[config.mk]
export PLATFORM = ihp-sg13g2
export DESIGN_NAME = fetch_sequencer
export DESIGN_NICKNAME = d
export VERILOG_FILES = /design/src/rtl/fetch_sequencer_pkg.sv /design/src/rtl/fetch_sequencer_pc_next_unit.sv /design/src/rtl/fetch_sequencer.sv
export SDC_FILE = /design/constraint.sdc
export NUM_CORES = 1
export LEC_CHECK = 0
export ABC_CLOCK_PERIOD_IN_PS = 2000
export BUFFER_PORTS_ARGS = -buffer_cell sg13g2_buf_2
export CAP_MARGIN = 20
export CORE_ASPECT_RATIO = 0.7
export CORE_MARGIN = 30
export CORE_UTILIZATION = 45
export CTS_BUF_LIST = sg13g2_buf_2
export DETAILED_ROUTE_END_ITERATION = 8
export GPL_ROUTABILITY_DRIVEN = 0
export GPL_TIMING_DRIVEN = 1
export PLACE_DENSITY = 0.71
export SLEW_MARGIN = 5
export SYNTH_ARGS = -nofsm -noshare
export SYNTH_HDL_FRONTEND = slang
export SYNTH_SLANG_ARGS = --single-unit
[constraint.sdc]
create_clock -name clk -period 2 [get_ports clk]
set_input_delay 0.4 -clock clk [delete_from_list [all_inputs] [get_ports clk]]
set_output_delay 0.4 -clock clk [all_outputs]
set_load 0.02 [all_outputs]
[src/rtl/fetch_sequencer_pkg.sv]
// Shared types and default parameters for the instruction fetch/issue sequencer.
package fetch_sequencer_pkg;

    localparam int unsigned PcWDefault      = 16;
    localparam int unsigned OpcWDefault     = 6;
    localparam logic [5:0]  HaltOpcDefault  = 6'h3F;
    localparam logic [1:0]  FpuClassDefault = 2'b10;

    typedef enum logic [2:0] {
        StIdle,
        StFetch,
        StLoad,
        StDecode,
        StIssue,
        StWait,
        StHalt
    } seq_state_e;

endpackage

[src/rtl/fetch_sequencer_pc_next_unit.sv]
// Next-PC selection: branch redirect or sequential increment, wrapping modulo 2^PC_W.
module fetch_sequencer_pc_next_unit #(
    parameter int unsigned PC_W = 16
) (
    input  logic [PC_W-1:0] pc,
    input  logic            branch_taken,
    input  logic [PC_W-1:0] branch_target,
    output logic [PC_W-1:0] pc_next
);

    logic [PC_W-1:0] pc_inc;

    // Carry out of the top bit is dropped, giving the wrap to zero.
    assign pc_inc  = pc + {{(PC_W-1){1'b0}}, 1'b1};
    assign pc_next = branch_taken ? branch_target : pc_inc;

endmodule

[src/rtl/fetch_sequencer.sv]
// Fetch/issue control FSM: drives the PC and IR load, issues to integer or FPU execute,
// and advances or redirects the PC once execution completes.
module fetch_sequencer
    import fetch_sequencer_pkg::*;
#(
    parameter int unsigned      PC_W      = PcWDefault,
    parameter int unsigned      OPC_W     = OpcWDefault,
    parameter logic [PC_W-1:0]  RESET_PC  = '0,
    parameter logic [OPC_W-1:0] HALT_OPC  = HaltOpcDefault,
    parameter logic [1:0]       FPU_CLASS = FpuClassDefault
) (
    input  logic             clk,
    input  logic             rstn,
    input  logic             start,
    input  logic             stop,
    input  logic [OPC_W-1:0] ir_opcode,
    input  logic             exec_ready,
    input  logic             exec_done,
    input  logic             branch_taken,
    input  logic [PC_W-1:0]  branch_target,
    output logic [PC_W-1:0]  program_counter,
    output logic             loadIR,
    output logic             issue_valid,
    output logic             issue_fpu,
    output logic             busy,
    output logic             halted
);

    seq_state_e      state_q, state_d;
    logic [PC_W-1:0] pc_q, pc_d, pc_next;
    logic            fpu_q, fpu_d;
    logic            pc_update;

    fetch_sequencer_pc_next_unit #(
        .PC_W (PC_W)
    ) u_pc_next (
        .pc            (pc_q),
        .branch_taken  (branch_taken),
        .branch_target (branch_target),
        .pc_next       (pc_next)
    );

    always_comb begin
        state_d   = state_q;
        fpu_d     = fpu_q;
        pc_update = 1'b0;
        case (state_q)
            StIdle:   if (start) state_d = StFetch;
            StFetch:  state_d = StLoad;
            StLoad:   state_d = StDecode;
            StDecode: begin
                // A halt opcode leaves the PC on itself so resume refetches it.
                if (ir_opcode == HALT_OPC) begin
                    state_d = StHalt;
                end else begin
                    fpu_d   = (ir_opcode[OPC_W-1 -: 2] == FPU_CLASS);
                    state_d = StIssue;
                end
            end
            StIssue: begin
                if (exec_ready) begin
                    if (fpu_q) begin
                        state_d = StWait;
                    end else begin
                        pc_update = 1'b1;
                        state_d   = stop ? StHalt : StFetch;
                    end
                end
            end
            StWait: begin
                if (exec_done) begin
                    pc_update = 1'b1;
                    state_d   = stop ? StHalt : StFetch;
                end
            end
            StHalt:   if (start) state_d = StFetch;
            default:  state_d = StIdle;
        endcase
        pc_d = pc_update ? pc_next : pc_q;
    end

    always_ff @(posedge clk) begin
        if (rstn) begin
            state_q <= StIdle;
            pc_q    <= RESET_PC;
            fpu_q   <= 1'b0;
        end else begin
            state_q <= state_d;
            pc_q    <= pc_d;
            fpu_q   <= fpu_d;
        end
    end

    assign program_counter = pc_q;
    assign loadIR          = (state_q == StLoad);
    assign issue_valid     = (state_q == StIssue);
    assign issue_fpu       = (state_q == StIssue) && fpu_q;
    assign busy            = (state_q != StIdle) && (state_q != StHalt);
    assign halted          = (state_q == StHalt);

endmodule

* Word-level counts from Yosys, hierarchy flattened
Cells that the tools add are included.
** Storage, ports and cells
- Flip-flop bits (word level) :: 20
- Output and inout bits :: 21
- Word-level logic and storage cells :: 36
** Cells by class
- Muxes and demuxes :: 12
- Reductions and logical operators :: 7
- Add/subtract/negate cells :: 1
- Bitwise gates (word level) :: 1
- Eq/ne operators :: 12
** Operators by type and width (number)
- 3-bit one-hot mux with 6 select lines :: 1
- 16-bit by 1-bit adder with 16-bit output, second input constant :: 1
- 16-bit two-way mux :: 1
- 3-bit two-way mux :: 5
- 3-bit == test, second input constant :: 3
- 3-bit by 2-bit == test with 1-bit output, second input constant :: 2
- 6-bit == test, second input constant :: 1
- 2-bit inequality test, second input constant :: 2
- 3-bit by 1-bit == test with 1-bit output, second input constant :: 1
- 3-bit logical NOT :: 1
- 1-bit two-way mux :: 3
- 3-bit inequality test, second input constant :: 1
- 3-bit AND reduction :: 1
- 3-bit nonzero test :: 1
- 2-bit == test, second input constant :: 1
- 1-bit logical AND :: 2
- 2-bit two-way mux :: 1
- 2-bit by 1-bit inequality test with 1-bit output, second input constant :: 1
- 1-bit one-hot mux with 2 select lines :: 1
- 2-bit AND reduction :: 1
- 2-bit OR reduction :: 1
- 1-bit NOT :: 1

* Longest topological paths before layout
Gate-level depths: netlist of run 1.
- Depth in word-level cells :: 4
- Mapped depth :: 6

* Cells and area by module
Synthesis of run 1 repeated with hierarchy kept, for this count alone.
** Second synthesis, totals
- Cells, all modules :: 204
- Area, all modules :: 2892.1 um^2
** Modules (own cells, without submodules)
- fetch_sequencer :: area each 2112.0 um^2, times used 1, cells an instance 126
- fetch_sequencer_pc_next_unit :: area each 780.2 um^2, times used 1, cells an instance 78

* Worst setup path after synthesis of run 1
No wires, ideal clock.
- Kind :: register -> output
- From :: register state_q[1]
- To :: output issue_fpu
- Stages on the path, launching flop included :: 5
- Path buffers :: 1
- Arrival :: 774 ps
- Slack :: 826 ps
- Path through :: dfrbpq_1 > buf_2 > nand2b_1 > nor2_1 > and2_1
** On the way
- Word-level cells in the longest chain between the ends :: 2
** RTL lines
- start, declared :: RTL line fetch_sequencer.sv:29 : seq_state_e state_q, state_d;
- start signal, assigned :: RTL line fetch_sequencer.sv:84 : state_q <= StIdle;
- start signal, assigned :: RTL line fetch_sequencer.sv:88 : state_q <= state_d;
- 3-bit == test
- net issue_valid :: RTL line fetch_sequencer.sv:23 : output logic issue_valid,
- 1-bit logical AND :: RTL line fetch_sequencer.sv:97 : assign issue_fpu = (state_q == StIssue) && fpu_q;
- end, declared :: RTL line fetch_sequencer.sv:24 : output logic issue_fpu,
The timed path passes the listed nets, and every way through them passes these cells.

* Worst setup path in the final report of run 1
- From :: register state_q[1]
- To :: output issue_fpu
** On the way
- Word-level cells in the longest chain between the ends :: 2
** RTL lines (RTL line)
- 3-bit == test :: fetch_sequencer.sv:97
- 1-bit logical AND :: fetch_sequencer.sv:97
No other way between the ends.

==> flow_summary.json, run 1 <==
{
  "outcome": "finished clean",
  "antenna_left": 0,
  "tightest_slew_ns": 0.311,
  "setup-tns-final_ns": 0,
  "ys_seq_elements": 20,
  "timing.fmax_mhz": 680,
  "tap_cells": 0,
  "crit_start": "state_q[1]",
  "cts-resized-gates": 0,
  "r2r_slack_ns": 0.68,
  "rsz0062_at_grt": "no",
  "syn_area_um2": 2540,
  "clk_pin_slew_ns": 0.06,
  "drv_fanout": 0,
  "slew_headroom_pct": 87.6,
  "hold_path.class": "reg -> reg",
  "synthDistinctLibCells": 27,
  "dp_cells": 265,
  "clk_path_buf_depth": 2,
  "final-setup-viol-count": 0,
  "num_rows": 16,
  "initial_core_util_pct": 47.0,
  "multiInputGateArea_um2": 1430,
  "layout_commonest_cell": "buf_2",
  "final_cell_area_um2": 3190,
  "finalCriticalPeriod_ns": 1.47,
  "skew_ns": 0.00839,
  "post-route-period-util_pct": 73.5,
  "num-nets-final": 301,
  "synth_top_area_share_pct": 38.6,
  "synth_area_leaders": "dfrbpq_1 39%, a21oi_1 8.9%, o21ai_1 7.1%, nand2b_1 6.4%, nor2_1 6.3%",
  "p_leak_nw": 147,
  "place_area_um2": 3150,
  "tritoncts": "done",
  "finalHoldViolations": 0,
  "yosys.area.top_type": "dfrbpq_1",
  "io_pins": 50,
  "register_area_um2": 980,
  "cts_setup_buffers": 0,
  "cts_root_buf": "buf_2",
  "path_max_fanout": 6,
  "numCtsBuffers": 5,
  "hold_buffers": 0,
  "track_usage_pct": 4.84,
  "grt_pass1_wl_um": 10000,
  "drtIter0Drc": 49,
  "htree_levels": 2,
  "timing.rr.start": "state_q[1]",
  "area_delta_synth_final_pct": 25.6,
  "vias": 1541,
  "num_antenna_cells": 0,
  "wirelength_um": 6570,
  "holdWs_ns": 0.341,
  "grt_max_degree": 9,
  "core_um2": 5400,
  "drcViolationCount": 0,
  "ff2ff_path_depth": 6,
  "drv_slew": 0,
  "fp.dieW_um": 150,
  "drive_gt1_share_pct": 21.1,
  "start_kind": "flop",
  "die-area_um2": 18400,
  "cap_violations": 0,
  "grt.overflow.total": 0,
  "power_density_nw_per_um2": 355,
  "hpwl_um": 5520,
  "crit_arrival_ns": 1.07,
  "most-common-layout-cells": "54 x buf_2, 25 x a21oi_1, 22 x nor2_1",
  "clock_sinks": 20,
  "vias_per_cell": 5.71,
  "syn_inst": 193,
  "yosys_warnings": 1,
  "wire_per_inst_um": 24.3,
  "numPortBuffers": 49,
  "die_y_um": 123,
  "critPathRequiredTime_ns": 1.60,
  "syn_avg_cell_area_um2": 13.2,
  "antenna_found_initial": 0,
  "ir_worst_vdd_uv": 2380,
  "nFillCells": 326,
  "grt_pass1_vias": 1603,
  "worstSetupEndpoint": "issue_fpu",
  "clock_latency_ns": 0.20,
  "synth-seq-area-share_pct": 38.6,
  "worstSetupPathType": "reg -> out",
  "cp-end-kind": "primary output",
  "dr.pass1.iters": 4,
  "final_cells": 270,
  "r2r_end": "program_counter[0]"
}
layout make-up:
| type | instances | area share, % |
|---|---|---|
| tie cells | 20 | 4.55 |
| inverters | 9 | 1.53 |
| multi-input cells | 153 | 44.7 |
| clock buffers | 5 | 1.42 |
| flip-flops and latches | 20 | 30.7 |
| repair buffers | 63 | 17.1 |
sequential cells by signal, indices dropped and copies added (netlist names):
name	count
program_counter	16
state_q	3
fpu_q	1
metal layers:
metal   track usage [%]  wire length [µm]  vias up
Metal5                0                 0        -
Metal4                0                52        0
Metal3             8.50              3140       13
Metal2             11.1              3370      692
Metal1                -                 -      836
logic make-up (layout without fill, tap and decap cells):
group,after synthesis,after routing,share of synthesized area [%]
compound gates,60,60,22.9
other cells,1,20,0.286
mux,1,1,0.714
buf+inv,19,77,5.00
flops,20,20,38.6
simple gates,92,92,32.5
worst min path at each step:
stage | from | to | depth (start not counted) | slack [ns]
floorplan | fpu_q | fpu_q | 2 | 0.30
global placement | program_counter[15] | program_counter[15] | 2 | 0.31
detailed placement | program_counter[15] | program_counter[15] | 2 | 0.32
CTS | program_counter[15] | program_counter[15] | 2 | 0.34
global route | rstn | program_counter[11] | 2 | 0.37
finish | program_counter[15] | program_counter[15] | 2 | 0.34
worst max-delay path, cell delays in order (launching register included):
cell and delay [ns]:
dfrbpq_1 0.23, buf_1 0.13, nand2b_1 0.18, nor2_1 0.12
and2_1 0.11, buf_2 0.10
through the flow:
step	setup slack (ns)	utilization, %	total power, mW
CTS	0.532	59.1	1.14
global route	0.393	59.1	1.19
global placement	0.700	58.3	1.00
finish	0.529	59.1	1.13
detailed placement	0.681	58.3	1.00
floorplan	0.826	-	0.878
power by group:
part,switching [mW],internal [mW]
clock network,0.0860,0.0499
logic,0.209,0.136
registers,0.0434,0.607
total,0.339,0.793
cell usage after synthesis:
library cell,count
nand2b_1,18
buf_1,7
nand3b_1,2
and3_1,1
nor2_1,22
nand4_1,5
o21ai_1,20
a22oi_1,11
or2_1,2
nor3_2,2
and4_1,1
inv_1,9
mux2_1,1
buf_2,3
a21o_1,2
nor3_1,11
a21oi_1,25
nor2b_1,1
or4_1,1
nand2_1,12
nor2_2,1
nor4_1,3
tiehi,1
a221oi_1,2
and2_1,4
dfrbpq_1,20
nand3_1,6
No activity file was read; power rests on OpenSTA's default activity.
==> run 2, diff against run 1 <==
- ABC_CLOCK_PERIOD_IN_PS: 2000 -> 1200
- PLACE_DENSITY: 0.71 -> 0.74
- clock period: 2 -> 1.2 ns (I/O delays scaled with it)
==> flow_summary.json, run 2 (synthesized netlist as in run 1, its figures left out) <==
{
  "outcome": "finished clean",
  "grt_max_degree": 9,
  "io_pins": 50,
  "cap_violations": 0,
  "fp.dieW_um": 150,
  "fin_ws_ns": 0.0538,
  "num-nets-final": 319,
  "utilization_pct": 62.7,
  "holdWs_ns": 0.237,
  "tap_cells": 0,
  "drv_fanout": 0,
  "dp_cells": 280,
  "num_rows": 16,
  "wire_per_inst_um": 24.1,
  "grt.overflow.total": 0,
  "initial_core_util_pct": 47.0,
  "cts_root_buf": "buf_2",
  "drive_gt1_share_pct": 24.0,
  "vias": 1607,
  "grt_pass1_wl_um": 10800,
  "htree_levels": 2,
  "p_leak_nw": 137,
  "most-common-layout-cells": "58 x buf_2, 26 x buf_1, 24 x a21oi_1",
  "die_y_um": 123,
  "crit_arrival_ns": 0.91,
  "wirelength_um": 6940,
  "place_ws_ns": -0.0103,
  "clock_latency_ns": 0.20,
  "numCtsBuffers": 5,
  "pwr-share-seq_pct": 56.1,
  "finalCriticalPeriod_ns": 1.15,
  "switching_share_pct": 30.3,
  "numPortBuffers": 49,
  "p_sw_mw": 0.592,
  "ir_worst_vdd_uv": 5810,
  "die-area_um2": 18400,
  "final-setup-viol-count": 0,
  "antenna_found_initial": 0,
  "wl_metal3_um": 3120,
  "num_antenna_cells": 0,
  "start_kind": "flop",
  "hold_buffers": 0,
  "internal-power_mw": 1.36,
  "dr.pass1.iters": 4,
  "finalHoldViolations": 0,
  "final_cells": 288,
  "clock_sinks": 20,
  "core_um2": 5400,
  "vias_per_cell": 5.58,
  "drcViolationCount": 0,
  "cp-end-kind": "primary output",
  "tightest_slew_ns": 0.248,
  "power_density_nw_per_um2": 578,
  "drv_slew": 0,
  "hpwl_um": 5580,
  "hold_path.class": "in -> reg",
  "path_max_fanout": 7,
  "tritoncts": "done",
  "nFillCells": 322,
  "drtIter0Drc": 76,
  "slew_headroom_pct": 90.1,
  "p_comb_share_pct": 32.3,
  "worstSetupPathType": "reg -> out",
  "antenna_left": 0,
  "timing.fmax_mhz": 872,
  "grt_pass1_vias": 1726,
  "post-route-period-util_pct": 95.5,
  "clk_pin_slew_ns": 0.06,
  "layout_commonest_cell": "buf_2",
  "wl_metal2_um": 3750,
  "track_usage_pct": 5.14,
  "critPathRequiredTime_ns": 0.96,
  "clk_path_buf_depth": 2,
  "pwr-share-clk_pct": 11.6,
  "largest_reg_flops": 16,
  "metal4_wirelength_um": 70,
  "skew_ns": 0.0113,
  "area_delta_synth_final_pct": 33.3
}
[run 2: changes by cell type in the layout (fill, tap and decap cells not counted), sizes merged]
cell  change
buf      +18
[run 2: final timing paths]
kind	slack [ns]	startpoint	cells after the start	end
max	0.05	state_q[2]	4	issue_fpu
max reg2reg	0.08	program_counter[4]	7	program_counter[13]
min	0.24	rstn	2	program_counter[11]
min reg2reg	0.34	program_counter[15]	2	program_counter[15]
[run 2: timing repair]
action | in CTS | in global routing
resized for setup | 1 | 8
cloned | 0 | 0
pin swaps | 0 | 2
setup buffers | 1 | 2
setup endpoints to repair | 2 | 11
hold endpoints to repair | 0 | 0
[run 2: layout make-up]
type / instances / area [µm²] / area share, %
repair buffers: 81 / 708 / 20.9
tie cells: 20 / 145 / 4.29
inverters: 9 / 49.0 / 1.45
flip-flops and latches: 20 / 983 / 29.0
clock buffers: 5 / 45.4 / 1.34
multi-input cells: 153 / 1460 / 43.0
[run 2: per-stage QoR]
step / power (mW) / area, µm² / TNS, ns
after floorplan: 1.46 / 2680 / 0
after global placement: 1.70 / 3260 / 0
after detailed placement: 1.70 / 3260 / -0.0103
after CTS: 1.93 / 3320 / 0
after global routing: 2.07 / 3390 / -0.0613
final: 1.96 / 3390 / 0
[run 2: metal layers]
layer | track usage, % | part of all wire (%) | vias up
Metal5 | 0 | 0 | -
Metal2 | 12.0 | 54 | 716
Metal3 | 8.81 | 45 | 21
Metal4 | 0 | 1.0 | 0
Metal1 | - | - | 870
[run 2: power groups by stage]
stage | combinational [mW] | sequential (mW) | clock, mW
3_5_place_dp | 0.602 | 1.10 | 0
2_1_floorplan | 0.375 | 1.09 | 0
5_1_grt | 0.700 | 1.10 | 0.263
3_3_place_gp | 0.603 | 1.10 | 0
4_1_cts | 0.613 | 1.08 | 0.236
6_report | 0.632 | 1.10 | 0.226
[run 2: worst max-delay path: stages, from the launching register on]
cell,delay [ns]
dfrbpq_1,0.28
nand2b_2,0.13
nor2_1,0.10
and2_1,0.11
buf_2,0.10
==> run 3, diff against run 2 <==
- PLACE_DENSITY: 0.74 -> 0.73
- SYNTH_HIERARCHICAL: default -> 1
==> flow_summary.json, run 3 <==
{
  "final_cell_area_um2": 3670,
  "outcome": "finished clean",
  "timing.fmax_mhz": 841,
  "track_usage_pct": 4.78,
  "dp_cells": 291,
  "antenna_found_initial": 0,
  "tap_cells": 0,
  "finalCriticalPeriod_ns": 1.19,
  "synth_area_leaders": "dfrbpq_1 34%, o21ai_1 10%, nand3_1 6.6%, a21oi_1 6.0%, xnor2_1 5.5%",
  "largest_reg_flops": 16,
  "layout_commonest_cell": "buf_2",
  "drtIter0Drc": 52,
  "wirelength_um": 7100,
  "grt_pass1_wl_um": 10800,
  "rsz0062_at_grt": "yes",
  "synthDistinctLibCells": 35,
  "hold_path.class": "in -> reg",
  "pwr-share-clk_pct": 10.8,
  "wl_metal3_um": 3220,
  "timing.rr.start": "program_counter[0]",
  "cts_root_buf": "buf_2",
  "drive_gt1_share_pct": 25.8,
  "fp.dieW_um": 156,
  "most-common-layout-cells": "58 x buf_2, 37 x buf_1, 32 x o21ai_1",
  "area_delta_synth_final_pct": 26.9,
  "post-route-period-util_pct": 99.1,
  "cap_violations": 0,
  "internal-power_mw": 1.39,
  "holdCritStartpoint": "rstn",
  "worstSetupPathType": "reg -> reg",
  "grt.overflow.total": 0,
  "num-nets-final": 337,
  "vias_per_cell": 5.50,
  "numCtsBuffers": 5,
  "grt_pass1_vias": 1771,
  "final-setup-viol-count": 0,
  "cp-end-kind": "flop",
  "dr.pass1.iters": 4,
  "p_leak_nw": 168,
  "core_um2": 6140,
  "p_sw_mw": 0.657,
  "yosys_warnings": 4,
  "io_pins": 50,
  "hold_end": "state_q[2]",
  "syn_inst": 204,
  "vias": 1684,
  "setup-tns-final_ns": 0,
  "final_cells": 306,
  "hold_buffers": 0,
  "r2r_slack_ns": 0.01,
  "skew_ns": 0.00595,
  "ys_seq_elements": 20,
  "die-area_um2": 19800,
  "htree_levels": 2,
  "wl_metal2_um": 3820,
  "die_y_um": 127,
  "synth_commonest_cells": "32 x o21ai_1, 21 x nand3_1, 20 x dfrbpq_1",
  "crit_path_cell_trace": "nand4_1 > buf_4 > buf_1 > nor4_2 > xnor2_1 > o21ai_1 > nand3_1 > a21oi_1",
  "metal4_wirelength_um": 52,
  "hold_depth": 2,
  "drv_fanout": 0,
  "path_max_fanout": 8,
  "num_rows": 17,
  "grt_max_degree": 9,
  "yosys.area.top_type": "dfrbpq_1",
  "total_power_mw": 2.05,
  "holdWs_ns": 0.211,
  "wire_per_inst_um": 23.2,
  "start_kind": "flop",
  "ys.flop_type": "dfrbpq_1",
  "clk_path_buf_depth": 2,
  "ir_worst_vdd_uv": 6620,
  "crit_path_top_delay_cell": "dfrbpq_1",
  "p_comb_share_pct": 37.2,
  "clk_pin_slew_ns": 0.06,
  "fin_ws_ns": 0.0110,
  "drcViolationCount": 0,
  "yosysMostFrequentCell": "o21ai_1",
  "tightest_slew_ns": 0.189,
  "finalHoldViolations": 0,
  "place_area_um2": 3520,
  "drv_slew": 0,
  "slew_headroom_pct": 92.4,
  "synth_top_area_share_pct": 33.9,
  "switching_share_pct": 32.1,
  "clock_latency_ns": 0.19,
  "initial_core_util_pct": 47.1,
  "critPathRequiredTime_ns": 1.26,
  "ff2ff_path_depth": 8,
  "utilization_pct": 59.8,
  "power_density_nw_per_um2": 558,
  "numPortBuffers": 49,
  "critical-path-max-stage-delay_ns": 0.19,
  "antenna_left": 0,
  "pwr-share-seq_pct": 52.0,
  "hpwl_um": 5760,
  "place_ws_ns": 0.0408,
  "synth-seq-area-share_pct": 33.9,
  "clock_sinks": 20,
  "syn_avg_cell_area_um2": 14.2,
  "r2r_end": "program_counter[13]",
  "syn_area_um2": 2890,
  "num_antenna_cells": 0,
  "crit_arrival_ns": 1.25,
  "tritoncts": "done"
}
[run 3: layout make-up]
class                   instances  area (µm²)
fillers                       365        2470
multi-input cells             159        1640
flip-flops and latches         20         985
repair buffers                 93         802
tie cells                      20         145
inverters                       9        49.0
clock buffers                   5        45.4
[run 3: worst max path at each step]
stage | from | to | slack (ns) | cells past startpoint
floorplan | program_counter[10] | program_counter[14] | 0.03 | 6
global placement | program_counter[4] | program_counter[13] | 0.09 | 7
detailed placement | program_counter[1] | program_counter[6] | 0.04 | 8
CTS | state_q[1] | issue_fpu | 0.007 | 4
global route | program_counter[0] | program_counter[13] | -0.1 | 8
finish | program_counter[0] | program_counter[13] | 0.01 | 8
[run 3: cell families (layout without fill, tap and decap cells)]
logic type                after synthesis  count (layout)  share of synthesized area, %
AOI/OAI and AO/OA                      57              57                          18.8
xor gates and xnor gates               13              13                          6.52
buffers and inverters                  24             107                          9.41
DFF                                    20              20                          33.9
muxes                                   4               4                          2.51
other                                   1              20                         0.251
and+or+nand+nor                        85              85                          28.6
[run 3: worst max-delay path, delay by kind of cell (launching register included)]
| family | cells | cell delay, ns |
|---|---|---|
| buf+inv | 2 | 0.21 |
| flops | 1 | 0.19 |
| compound gates | 2 | 0.17 |
| xor+xnor | 1 | 0.09 |
| simple gates | 3 | 0.40 |
[run 3: layer usage]
metal	share of wire (%)	track usage, %	vias to the layer above
Metal5	0.17	0	-
Metal4	0.73	0	2
Metal3	45	8.23	14
Metal2	54	11.2	753
Metal1	-	-	915
[run 3: what timing repair did]
action	4_1_cts	5_1_grt
setup buffers	1	9
endpoints found under the setup margin	1	11
pin swaps	0	7
gates resized for setup	0	9
[run 3: power groups by stage]
stage	clock [mW]	sequential [mW]	combinational (mW)
3_5_place_dp	0	1.08	0.729
4_1_cts	0.229	1.06	0.742
2_1_floorplan	0	1.09	0.617
5_1_grt	0.251	1.07	0.844
6_report	0.221	1.06	0.762
3_3_place_gp	0	1.08	0.731
